[src/rtl/vga_dual_mode_timing_if.sv]
// VGA DAC-side bundle: 6-bit-per-channel colour plus horizontal/vertical sync.
// The timing generator drives it through master; the DAC/monitor side uses slave.
interface vga_dual_mode_timing_if;
  logic [5:0] VGA_R;
  logic [5:0] VGA_G;
  logic [5:0] VGA_B;
  logic       VGA_HS;
  logic       VGA_VS;

  modport master (output VGA_R, output VGA_G, output VGA_B, output VGA_HS, output VGA_VS);
  modport slave  (input  VGA_R, input  VGA_G, input  VGA_B, input  VGA_HS, input  VGA_VS);
endinterface

[src/rtl/vga_dual_mode_timing.sv]
// Dual-mode VGA timing generator (640x480@60 / 800x600@72) with 8-bar colour source.
// Optional macro VGA_BORDER_EN paints a one-pixel white frame around the active area.
module vga_dual_mode_timing #(
  parameter int HS_Tpw640_480 = 95,
  parameter int HS_Ts640_480  = 799,
  parameter int VS_Tpw640_480 = 1,
  parameter int VS_Ts640_480  = 524,
  parameter int HS_Tbp640_480 = 48,
  parameter int HS_Tfp640_480 = 17,
  parameter int VS_Tbp640_480 = 33,
  parameter int VS_Tfp640_480 = 11,
  parameter int HS_Tpw800_600 = 119,
  parameter int HS_Ts800_600  = 1039,
  parameter int VS_Tpw800_600 = 5,
  parameter int VS_Ts800_600  = 665,
  parameter int HS_Tbp800_600 = 64,
  parameter int HS_Tfp800_600 = 57,
  parameter int VS_Tbp800_600 = 23,
  parameter int VS_Tfp800_600 = 38,
  parameter int CLK_DIV_640   = 4,
  parameter int CLK_DIV_800   = 2
) (
  input  logic                          clk,
  input  logic                          rst_n,
  input  logic                          sw,
  vga_dual_mode_timing_if.master        vga
);

  typedef struct packed {
    logic [15:0] tpw_h;
    logic [15:0] ts_h;
    logic [15:0] hstart;
    logic [15:0] hend;
    logic [15:0] tpw_v;
    logic [15:0] ts_v;
    logic [15:0] vstart;
    logic [15:0] vend;
    logic [15:0] act_w;
    logic [15:0] bar_w;
    logic [3:0]  div_max;
  } timing_t;

  localparam logic [15:0] HSTART0 = 16'(HS_Tpw640_480 + HS_Tbp640_480);
  localparam logic [15:0] HEND0   = 16'(HS_Ts640_480 - HS_Tfp640_480);
  localparam logic [15:0] ACTW0   = HEND0 - HSTART0 + 16'd1;
  localparam logic [15:0] HSTART1 = 16'(HS_Tpw800_600 + HS_Tbp800_600);
  localparam logic [15:0] HEND1   = 16'(HS_Ts800_600 - HS_Tfp800_600);
  localparam logic [15:0] ACTW1   = HEND1 - HSTART1 + 16'd1;

  localparam timing_t T0 = '{
    tpw_h:   16'(HS_Tpw640_480),
    ts_h:    16'(HS_Ts640_480),
    hstart:  HSTART0,
    hend:    HEND0,
    tpw_v:   16'(VS_Tpw640_480),
    ts_v:    16'(VS_Ts640_480),
    vstart:  16'(VS_Tpw640_480 + VS_Tbp640_480),
    vend:    16'(VS_Ts640_480 - VS_Tfp640_480),
    act_w:   ACTW0,
    bar_w:   ACTW0 >> 3,
    div_max: 4'(CLK_DIV_640 - 1)
  };

  localparam timing_t T1 = '{
    tpw_h:   16'(HS_Tpw800_600),
    ts_h:    16'(HS_Ts800_600),
    hstart:  HSTART1,
    hend:    HEND1,
    tpw_v:   16'(VS_Tpw800_600),
    ts_v:    16'(VS_Ts800_600),
    vstart:  16'(VS_Tpw800_600 + VS_Tbp800_600),
    vend:    16'(VS_Ts800_600 - VS_Tfp800_600),
    act_w:   ACTW1,
    bar_w:   ACTW1 >> 3,
    div_max: 4'(CLK_DIV_800 - 1)
  };

  logic        sw_meta_q, sw_meta_d;
  logic        sw_sync_q, sw_sync_d;
  logic        mode_q,    mode_d;
  logic [3:0]  div_q,     div_d;
  logic [15:0] hcnt_q,    hcnt_d;
  logic [15:0] vcnt_q,    vcnt_d;
  logic [5:0]  r_q,       r_d;
  logic [5:0]  g_q,       g_d;
  logic [5:0]  b_q,       b_d;
  logic        hs_q,      hs_d;
  logic        vs_q,      vs_d;

  timing_t     tm;
  logic        pix_en;
  logic        active;
  logic [15:0] x;
  logic [2:0]  bar_idx;
  logic [2:0]  rgb_bits;

  assign tm     = mode_q ? T1 : T0;
  assign pix_en = (div_q == tm.div_max);
  assign x      = hcnt_q - tm.hstart;
  assign active = (hcnt_q >= tm.hstart) && (hcnt_q <= tm.hend) &&
                  (vcnt_q >= tm.vstart) && (vcnt_q <= tm.vend);

  // Bar index by threshold compare; avoids a divider for the 80/100 px bar width.
  always_comb begin
    bar_idx = 3'd0;
    for (int i = 1; i < 8; i++) begin
      if (x >= 16'(i) * tm.bar_w) bar_idx = 3'(i);
    end
  end

  // {R,G,B} on/off per bar: white, yellow, cyan, green, magenta, red, blue, black.
  always_comb begin
    rgb_bits = 3'b000;
    case (bar_idx)
      3'd0:    rgb_bits = 3'b111;
      3'd1:    rgb_bits = 3'b110;
      3'd2:    rgb_bits = 3'b011;
      3'd3:    rgb_bits = 3'b010;
      3'd4:    rgb_bits = 3'b101;
      3'd5:    rgb_bits = 3'b100;
      3'd6:    rgb_bits = 3'b001;
      default: rgb_bits = 3'b000;
    endcase
`ifdef VGA_BORDER_EN
    if (x == 16'd0 || x == tm.act_w - 16'd1 ||
        vcnt_q == tm.vstart || vcnt_q == tm.vend) rgb_bits = 3'b111;
`endif
    if (!active) rgb_bits = 3'b000;
  end

  always_comb begin
    sw_meta_d = sw;
    sw_sync_d = sw_meta_q;
    mode_d    = mode_q;
    div_d     = pix_en ? 4'd0 : div_q + 4'd1;
    hcnt_d    = hcnt_q;
    vcnt_d    = vcnt_q;
    r_d       = r_q;
    g_d       = g_q;
    b_d       = b_q;
    hs_d      = hs_q;
    vs_d      = vs_q;
    if (pix_en) begin
      // Outputs reflect the pre-increment counters: one pixel of lag.
      hs_d = (hcnt_q <= tm.tpw_h) ? mode_q : ~mode_q;
      vs_d = (vcnt_q <= tm.tpw_v) ? mode_q : ~mode_q;
      r_d  = {6{rgb_bits[2]}};
      g_d  = {6{rgb_bits[1]}};
      b_d  = {6{rgb_bits[0]}};
      if (hcnt_q == tm.ts_h) begin
        hcnt_d = 16'd0;
        if (vcnt_q == tm.ts_v) begin
          vcnt_d = 16'd0;
          // Mode is only ever taken at the frame boundary, so frames are never cut short.
          mode_d = sw_sync_q;
        end else begin
          vcnt_d = vcnt_q + 16'd1;
        end
      end else begin
        hcnt_d = hcnt_q + 16'd1;
      end
    end
  end

  always_ff @(posedge clk or negedge rst_n) begin
    if (!rst_n) begin
      sw_meta_q <= 1'b0;
      sw_sync_q <= 1'b0;
      mode_q    <= 1'b0;
      div_q     <= 4'd0;
      hcnt_q    <= 16'd0;
      vcnt_q    <= 16'd0;
      r_q       <= 6'd0;
      g_q       <= 6'd0;
      b_q       <= 6'd0;
      hs_q      <= 1'b1;
      vs_q      <= 1'b1;
    end else begin
      sw_meta_q <= sw_meta_d;
      sw_sync_q <= sw_sync_d;
      mode_q    <= mode_d;
      div_q     <= div_d;
      hcnt_q    <= hcnt_d;
      vcnt_q    <= vcnt_d;
      r_q       <= r_d;
      g_q       <= g_d;
      b_q       <= b_d;
      hs_q      <= hs_d;
      vs_q      <= vs_d;
    end
  end

  assign vga.VGA_R  = r_q;
  assign vga.VGA_G  = g_q;
  assign vga.VGA_B  = b_q;
  assign vga.VGA_HS = hs_q;
  assign vga.VGA_VS = vs_q;

endmodule

[src/flat_wrapper.sv]
// flat-port wrapper written by rule: the top's interface ports become plain ports
module vga_dual_mode_timing_flat 
#(
  parameter int HS_Tpw640_480 = 95,
  parameter int HS_Ts640_480  = 799,
  parameter int VS_Tpw640_480 = 1,
  parameter int VS_Ts640_480  = 524,
  parameter int HS_Tbp640_480 = 48,
  parameter int HS_Tfp640_480 = 17,
  parameter int VS_Tbp640_480 = 33,
  parameter int VS_Tfp640_480 = 11,
  parameter int HS_Tpw800_600 = 119,
  parameter int HS_Ts800_600  = 1039,
  parameter int VS_Tpw800_600 = 5,
  parameter int VS_Ts800_600  = 665,
  parameter int HS_Tbp800_600 = 64,
  parameter int HS_Tfp800_600 = 57,
  parameter int VS_Tbp800_600 = 23,
  parameter int VS_Tfp800_600 = 38,
  parameter int CLK_DIV_640   = 4,
  parameter int CLK_DIV_800   = 2
)
  (clk, rst_n, sw, vga_VGA_R, vga_VGA_G, vga_VGA_B, vga_VGA_HS, vga_VGA_VS);
  vga_dual_mode_timing_if vga_i ();
  input  logic clk;
  input  logic rst_n;
  input  logic sw;
  output wire logic [$bits(vga_i.VGA_R)-1:0] vga_VGA_R;
  output wire logic [$bits(vga_i.VGA_G)-1:0] vga_VGA_G;
  output wire logic [$bits(vga_i.VGA_B)-1:0] vga_VGA_B;
  output wire logic [$bits(vga_i.VGA_HS)-1:0] vga_VGA_HS;
  output wire logic [$bits(vga_i.VGA_VS)-1:0] vga_VGA_VS;
  assign vga_VGA_R = vga_i.VGA_R;
  assign vga_VGA_G = vga_i.VGA_G;
  assign vga_VGA_B = vga_i.VGA_B;
  assign vga_VGA_HS = vga_i.VGA_HS;
  assign vga_VGA_VS = vga_i.VGA_VS;
  vga_dual_mode_timing #(.HS_Tpw640_480(HS_Tpw640_480), .HS_Ts640_480(HS_Ts640_480), .VS_Tpw640_480(VS_Tpw640_480), .VS_Ts640_480(VS_Ts640_480), .HS_Tbp640_480(HS_Tbp640_480), .HS_Tfp640_480(HS_Tfp640_480), .VS_Tbp640_480(VS_Tbp640_480), .VS_Tfp640_480(VS_Tfp640_480), .HS_Tpw800_600(HS_Tpw800_600), .HS_Ts800_600(HS_Ts800_600), .VS_Tpw800_600(VS_Tpw800_600), .VS_Ts800_600(VS_Ts800_600), .HS_Tbp800_600(HS_Tbp800_600), .HS_Tfp800_600(HS_Tfp800_600), .VS_Tbp800_600(VS_Tbp800_600), .VS_Tfp800_600(VS_Tfp800_600), .CLK_DIV_640(CLK_DIV_640), .CLK_DIV_800(CLK_DIV_800)) u_core (.clk(clk), .rst_n(rst_n), .sw(sw), .vga(vga_i));
endmodule
[config.mk]
export PLATFORM = ihp-sg13g2
export DESIGN_NAME = vga_dual_mode_timing_flat
export DESIGN_NICKNAME = d
export VERILOG_FILES = /design/src/rtl/vga_dual_mode_timing_if.sv /design/src/rtl/vga_dual_mode_timing.sv /design/src/flat_wrapper.sv
export SDC_FILE = /design/constraint.sdc
export NUM_CORES = 1
export LEC_CHECK = 0
export ABC_AREA = 1
export BUFFER_PORTS_ARGS = -buffer_cell sg13g2_buf_2
export CAP_MARGIN = 0
export CORE_ASPECT_RATIO = 1.1
export CORE_MARGIN = 20
export CORE_UTILIZATION = 47
export DETAILED_ROUTE_END_ITERATION = 12
export PLACE_DENSITY = 0.72
export REMOVE_ABC_BUFFERS = 1
export SYNTH_ARGS = -nofsm -noshare
export SYNTH_HDL_FRONTEND = slang
export SYNTH_SLANG_ARGS = --single-unit
[constraint.sdc]
create_clock -name clk -period 1.5 [get_ports clk]
set_input_delay 0.15 -clock clk [delete_from_list [all_inputs] [get_ports clk]]
set_output_delay 0.15 -clock clk [all_outputs]
set_load 0.02 [all_outputs]
### Word level (Yosys, flattened, before mapping)

Cells that the tools add are included.
W data, S select, Z words.

* register bits: 44
* bits of input ports: 3
* output and inout port bits: 20
* logic and storage cells: 63

* $add $sub $neg: 4
* $mul: 4
* order comparisons: 13
* equal/unequal tests: 9
* multiplexer cells: 15
* bitwise operators: 1
* reduce and logical (&&, ||, !) cells: 6

Operators by type and width (number)
* $mux W154: 1
* $ge A16 B16 Y1: 9
* $le A16 B16 Y1: 4
* $add A16 B1 Y16 const B: 2
* $eq A16 B16 Y1: 2
* $mul A3 B16 Y16 const A: 2
* $mux W16: 2
* $mux W3: 7
* $pmux W3 S7: 1
* $mul A2 B16 Y15 const A: 1
* $mul A2 B16 Y16 const A: 1
* $sub A16 B16 Y16: 1
* $eq A3 B3 Y1 const B: 3
* $eq A3 B2 Y1 const B: 2
* $add A4 B1 Y4 const B: 1
* $eq A4 B4 Y1: 1
* $mux W4: 1
* $eq A3 B1 Y1 const B: 1
* $logic_and A1 B1 Y1: 3
* $logic_not A3 Y1: 1
* $mux W1: 3
* $reduce_and A3 Y1: 1
* $reduce_and A2 Y1: 1
* $not A1 Y1: 1

### Logic depth before layout (Yosys ltp)

Gate-level depths: netlist of the first run.

* word-level depth: 13
* depth in mapped cells: 20
* mapped depth without buffers: 20

### Worst setup path after synthesis of the first run

OpenSTA, ideal clock, no wires.

* kind: flip-flop to flip-flop
* start point: register u_core.mode_q
* end point: register u_core.vcnt_q[15]
* library setup time: 0.122 ns
* arrival: 1.380 ns
* required time: 1.378 ns
* setup slack: -0.002 ns
* stages on the path, launching flop included: 14
* path buffers: 1
* clock period less this slack: 1.502 ns
* cells stage by stage: dfrbpq_1 buf_8 nor2_1 nor4_2 nand3_1 nor3_2 nand3_1 nor2_2 nand2_2 nor2b_2 nand2_2 nor2_2 nand2_2 xnor2_1

* cells in the longest elaborated chain, start to end: 3
* elaborated cells on any way between the ends: 6
* those cells by class: eq/ne: 3; mux: 2; reduce/logical: 1

Ends and longest elaborated chain
* start: declaration: line vga_dual_mode_timing.sv:80 `logic mode_q, mode_d;`
* start signal: assignment: line vga_dual_mode_timing.sv:181 `mode_q <= mode_d;`
* $mux W154 (*): line vga_dual_mode_timing.sv:97 `assign tm = mode_q ? T1 : T0;`
* $eq A16 B16 Y1, or another cell as far along: line vga_dual_mode_timing.sv:152 `if (vcnt_q == tm.ts_v) begin`
* $mux W16 / $reduce_and A2 Y1 (equally long branches)
* end signal: assignment: line vga_dual_mode_timing.sv:184 `vcnt_q <= vcnt_d;`
* end: declaration: line vga_dual_mode_timing.sv:83 `logic [15:0] vcnt_q, vcnt_d;`

Every way passes the cells marked *; elsewhere a longest branch is shown, timed or not.
A chain may end at the register's enable or synchronous reset.

### Worst setup path after layout of the first run

* start point: register u_core.mode_q
* end point: register u_core.vga.VGA_R[0] (netlist name)

* cells in the longest elaborated chain, start to end: 13
* elaborated cells on any way between the ends: 37
* those cells by class: add/sub: 1; mul: 4; order compare: 11; eq/ne: 7; mux: 10; reduce/logical: 4

Ends and longest elaborated chain (line)
* $mux W154 (*): vga_dual_mode_timing.sv:97
* branches (longest 12 deep; another with $mul A2 B16 Y16)

Every way passes the cells marked *.

==> results.cfg, run 1 <==
[die]
dieArea_sq_um = 21000
io-pin-count = 23
coreArea_sq_um = 10600
tap_cells = 0
die_h_um = 150
die_width_um = 140
start_util = 0.490
fp-row-count = 28

[worst_setup_path]
worst-path-stages = 14
crit_slowest_cell = dfrbpq_2
cp_data_required_time_ns = 1.60
worst-path-max-fanout = 8
worst_setup_path_end_kind = register
cp_common_cell = nand3_1
critPathMaxStageDelay_ns = 0.20
reg2reg_depth = 14
path_buf_inv = 3
crit_family = simple AND/OR/NAND/NOR gates
path_cells = buf_8 -> xor2_1 -> nor2_2 -> nand2_2 -> nand3_1 -> nand2_2 -> buf_1 -> nand3_1 -> nand2_1 -> nand3_1 -> buf_2 -> a22oi_1 -> nand2b_1 -> o21ai_1
crit_path_start_kind = register
crit_type = register to register
arrival_ns = 1.66

[logic_synthesis]
synth_area_leaders = dfrbpq_1 42%, nand2_1 10%, xnor2_1 6.5%, nor2_1 5.5%, inv_1 4.7%
synth_cells = 388
yosysUniqueCellTypes = 28
syn_area_sq_um = 5170
synth_area_per_cell_sq_um = 13.3
synth_seq_cells = 44
synth_commonest_cells = 73 x nand2_1, 45 x inv_1, 44 x dfrbpq_1, 39 x nor2_1, 23 x xnor2_1
synth_top_area_frac = 0.417
ys_seq_area_frac = 0.417
synth-main-ff-cell = dfrbpq_1
synth.most_common_cell = nand2_1
yosys_warnings = 1
synth_area_leader_cell = dfrbpq_1

[sta]
drv_fanout = 0
layout_setup_ws_ns = -0.0560
skew_ns = 0.00391
min_period_ns = 1.56
fmax_ghz = 0.643
final-setup-viol-count = 6
tns_ns = -0.153
hold_viol_final = 0
worstMarginPinSlew_ns = 0.238
rsz0062_at_grt = true
period_share = 1.04
max_slew_margin = 0.905
maxSlewViolCount = 0

[placed_design]
io_buffers = 22
place_inst = 475
place.gp.congestion = 0.521
dp_hpwl_um = 7240

[finish]
fin_nets = 516
regArea_sq_um = 2170
drive_gt1_frac = 0.204
area_growth_pct = 22.8
fin_cells = 515
reg.largest.list = u_core.hcnt_q (16), u_core.vcnt_q (16), u_core.div_q (4)
fillerInstances = 594
multi_input_area_sq_um = 2650
antenna_cells = 0

[pwr]
cellPowerDensity_nw_per_um2 = 327
p_leak_uw = 0.292
p_int_uw = 1800
power_frac_clock = 0.235
swShare = 0.133
switching_power_uw = 276
seq_power_share = 0.754
peakVddDrop_mv = 3.85
p_comb_frac = 0.011

[drt]
drc_errors = 0
wl_um = 9460
drtPass1Iterations = 4
drt_iter0_markers = 92
wire_per_inst_um = 18.4
via_count = 2775
antenna_left = 0
drt-vias-per-instance = 5.39

[min_path]
holdCritPathClass = input pin to asynchronous set/reset pin

[run_status]
violations = negative setup slack
status = finished, violations left

[global_routing]
first_global_vias = 2720
grt_use_total = 0.0638
gr-total-overflow = 0
antenna_found_initial = 0
grt_max_degree = 9
grt_pass1_wl_um = 15500

[clock_tree]
clk_latency_ns = 0.23
clock-sinks = 44
clockBufferDepth = 2
htree_levels = 3
clockRootBuffer = buf_4
cts_buffers = 9
cts_tree = built
clk_pin_slew_worst_paths_ns = 0.04

[flow_run]
max-cap-violations = 0
-- per-stage QoR --
stage                     worst slack (ns)   util  area (sq um)  total power [uW]  hold WS, ns
after floorplan                     -0.318      -          5020              1590        0.182
after global placement             -0.0311  0.554          5860              1600        0.184
after detailed placement           -0.0973  0.554          5860              1610        0.184
after CTS                          -0.0418  0.588          6210              2090        0.150
after global routing                -0.194  0.601          6350              2140        0.138
final                              -0.0560  0.601          6350              2070        0.161
-- cells by family after synthesis --
group           Yosys count  synth area share
simple gates            204             0.342
buf+inv                  70            0.0856
compound gates           41            0.0743
flops                    44             0.417
xor+xnor                 29            0.0814
-- what timing repair did --
| action | in CTS | in global routing |
|---|---|---|
| pin swaps | 14 | 21 |
| setup endpoints to repair | 18 | 23 |
| setup buffers | 15 | 13 |
| hold buffers | 1 | 0 |
| endpoints found under the hold margin | 1 | 0 |
| resized for setup | 17 | 25 |
-- routing by layer --
layer / vias to the layer above / GRT usage / wire, um
Metal5: - / 0 / 22
Metal4: 5 / 0.00548 / 358
Metal3: 69 / 0.0919 / 3730
Metal2: 1178 / 0.169 / 5350
Metal1: 1523 / - / -
-- worst register-to-register path, delay by kind of cell, from the launching register on --
family	cells	stage delay, ns
AO/OA/AOI/OAI	2	0.20
XOR/XNOR	1	0.13
buffers and inverters	3	0.27
flip-flops	1	0.20
AND/OR/NAND/NOR	8	0.62
-- layout by cell type (no fill, tap or decap) --
| cell type | Yosys | layout |
|---|---|---|
| buf_1 | 18 | 95 |
| nand2_1 | 73 | 63 |
| inv_1 | 45 | 44 |
| dfrbpq_1 | 44 | 38 |
| nor2_1 | 39 | 34 |
| buf_2 | 0 | 33 |
| xnor2_1 | 23 | 23 |
| nand3_1 | 22 | 22 |
| nand2_2 | 10 | 20 |
| nor3_1 | 21 | 19 |
| a21oi_1 | 19 | 18 |
| o21ai_1 | 17 | 17 |
| buf_4 | 0 | 11 |
| inv_2 | 6 | 10 |
| nor2_2 | 4 | 9 |
| nand4_1 | 7 | 7 |
| xor2_1 | 6 | 6 |
| dfrbpq_2 | 0 | 6 |
| nor3_2 | 2 | 4 |
| nor2b_2 | 4 | 4 |
| a22oi_1 | 4 | 4 |
| and2_1 | 4 | 4 |
| nand2b_1 | 4 | 4 |
| nor4_2 | 3 | 3 |
| nor4_1 | 3 | 3 |
| nor2b_1 | 3 | 3 |
| nand3b_1 | 2 | 2 |
| a21oi_2 | 1 | 2 |
| or2_1 | 2 | 2 |
| buf_8 | 1 | 2 |
| inv_4 | 0 | 1 |
| and3_1 | 1 | 1 |
| dlygate4sd3_1 | 0 | 1 |
-- power by group through the flow --
stage	clock (uW)	sequential, uW	combinational (uW)
3_5_place_dp	0	1580	21.0
5_1_grt	554	1560	24.4
6_report	488	1570	21.8
3_3_place_gp	0	1580	20.3
4_1_cts	505	1560	22.6
2_1_floorplan	0	1590	0.0361
-- area by class of cell --
| cell class | count | share of cell area |
|---|---|---|
| inverter | 51 | 0.0474 |
| timing repair buffer | 133 | 0.170 |
| sequential | 44 | 0.341 |
| clock inverter | 4 | 0.00343 |
| multi-input combinational | 274 | 0.417 |
| clock buffer | 9 | 0.0206 |
-- worst paths after layout --
| kind | from | end | slack, ns |
|---|---|---|---|
| worst max-delay path | u_core.mode_q | u_core.vga.VGA_R[0] | -0.06 |
| worst max register to register | u_core.mode_q | u_core.vga.VGA_R[0] | -0.06 |
| max in group asynchronous | rst_n | u_core.vga.VGA_HS | 0.83 |
| min in group clk | u_core.sw_meta_q | u_core.sw_sync_q | 0.20 |
| worst min-delay path | rst_n | u_core.vcnt_q[13] | 0.16 |
| worst min register to register | u_core.sw_meta_q | u_core.sw_sync_q | 0.20 |
No activity file was read; power rests on OpenSTA's default activity.
==> run 2, diff against run 1 <==
CORE_ASPECT_RATIO = default   (was 1.1)
SLEW_MARGIN = 5   (was default)
==> results.cfg, run 2 (synthesized netlist as in run 1, its figures left out) <==
[pwr]
p_leak_uw = 0.298
peakVddDrop_mv = 3.01
cellPowerDensity_nw_per_um2 = 323
p_total_uw = 2070

[global_routing]
first_global_vias = 2812
grt_pass1_wl_um = 16000
grt_max_degree = 9
gr-total-overflow = 0
grt_use_total = 0.0640
antenna_found_initial = 0

[die]
coreArea_sq_um = 10700
fp-row-count = 27
dieArea_sq_um = 21000
die_h_um = 145
die_width_um = 145
tap_cells = 0
io-pin-count = 23
start_util = 0.484

[drt]
via_count = 2781
drtPass1Iterations = 5
wire_per_inst_um = 18.5
drt_iter0_markers = 134
wl_um = 9570
drc_errors = 0
antenna_left = 0
drt-vias-per-instance = 5.38

[sta]
layout_setup_ws_ns = -0.0664
period_share = 1.04
maxSlewViolCount = 0
max_slew_margin = 0.906
final-setup-viol-count = 6
rsz0062_at_grt = true
skew_ns = 0.00884
worstMarginPinSlew_ns = 0.235
fmax_ghz = 0.638
hold_viol_final = 0
min_period_ns = 1.57
drv_fanout = 0

[worst_setup_path]
critical_path.startpoint = u_core.mode_q
ff2ff_setup_slack_ns = -0.07
cp_common_cell = nand2_1
worst_setup_path_end_kind = register
path_cells = buf_8 -> xnor2_1 -> nor3_2 -> nand2_2 -> nand3_1 -> buf_1 -> nand2_2 -> xnor2_1 -> nand2_1 -> nor2b_1 -> nor2_2 -> nand2_2 -> nand2_1 -> nand2_1 -> nand2_1 -> nand2_1 -> nand2_1 -> nand2_1
reg2reg_depth = 18
rr_startpoint = u_core.mode_q
crit_end = u_core.vga.VGA_B[0]
worst-path-max-fanout = 8
cp_data_required_time_ns = 1.62
crit_path_start_kind = register
critPathMaxStageDelay_ns = 0.20
arrival_ns = 1.69
r2r_end = u_core.vga.VGA_B[0]
crit_slowest_cell = dfrbpq_2
crit_type = register to register

[clock_tree]
clk_pin_slew_worst_paths_ns = 0.05
clockBufferDepth = 2
clk_latency_ns = 0.23
cts_buffers = 9
clockRootBuffer = buf_4
cts_tree = built
htree_levels = 3
clock-sinks = 44

[placed_design]
io_buffers = 22
place_inst = 476
dp_hpwl_um = 7600
dp_slack_ns = -0.120
place.gp.congestion = 0.555

[flow_run]
max-cap-violations = 0

[run_status]
violations = negative setup slack
status = finished, violations left

[finish]
regArea_sq_um = 2170
layout_commonest_cell = buf_1
fin_cells = 517
drive_gt1_frac = 0.205
fillerInstances = 597
reg.largest.list = u_core.hcnt_q (16), u_core.vcnt_q (16), u_core.div_q (4)
fin_nets = 518
final_cell_mix = 93 x buf_1, 66 x nand2_1, 46 x inv_1, 37 x dfrbpq_1, 36 x buf_2
area_growth_pct = 23.9
antenna_cells = 0
multi_input_area_sq_um = 2650

[min_path]
holdCritPathClass = input pin to asynchronous set/reset pin
run 2: stage by stage:
stage	TNS (ns)	area, sq um	utilization	hold slack [ns]
floorplan	-2.10	5020	-	0.182
detailed placement	-1.12	5880	0.550	0.187
global route	-2.07	6410	0.600	0.127
global placement	-0.465	5880	0.550	0.184
finish	-0.263	6410	0.600	0.135
CTS	-0.151	6200	0.581	0.134
run 2: worst min path at each step:
stage / from / endpoint / slack (ns) / depth (start not counted)
after floorplan: sw / u_core.sw_meta_q / 0.18 / 0
after global placement: u_core.sw_meta_q / u_core.sw_sync_q / 0.18 / 0
after detailed placement: u_core.sw_meta_q / u_core.sw_sync_q / 0.19 / 0
after CTS: rst_n / u_core.hcnt_q[10] / 0.13 / 1
after global routing: rst_n / u_core.hcnt_q[10] / 0.13 / 1
final: rst_n / u_core.hcnt_q[10] / 0.14 / 1
run 2: timing repair:
action                     in CTS  in global routing
setup endpoints to repair      18                 22
pin swaps                      13                 17
hold endpoints to repair        1                  0
gates resized for setup        18                 24
hold buffers                    1                  0
setup buffers                  11                 20
run 2: report_power, final:
group	switching, uW	total [uW]	internal, uW
Combinational	16.4	22.6	6.13
Sequential	0.291	1570	1570
Clock	256	484	228
run 2: worst max-delay path, delay by kind of cell, from the launching register on:
| family | cells | cell delay, ns |
|---|---|---|
| buffers and inverters | 2 | 0.18 |
| and+or+nand+nor | 14 | 0.89 |
| xor gates and xnor gates | 2 | 0.21 |
| DFF | 1 | 0.20 |
run 2: cell type report:
| class | count | area share |
|---|---|---|
| clock inverters | 4 | 0.00340 |
| multi-input cells | 274 | 0.413 |
| inverters | 51 | 0.0481 |
| clock buffers | 9 | 0.0204 |
| repair buffers | 135 | 0.177 |
| flip-flops and latches | 44 | 0.338 |
run 2: layer usage:
metal,vias to the layer above,GRT usage,routed length [um]
Metal2,1198,0.171,5480
Metal1,1526,-,-
Metal3,57,0.0931,3770
Metal4,0,0.00154,322
Metal5,-,0,0
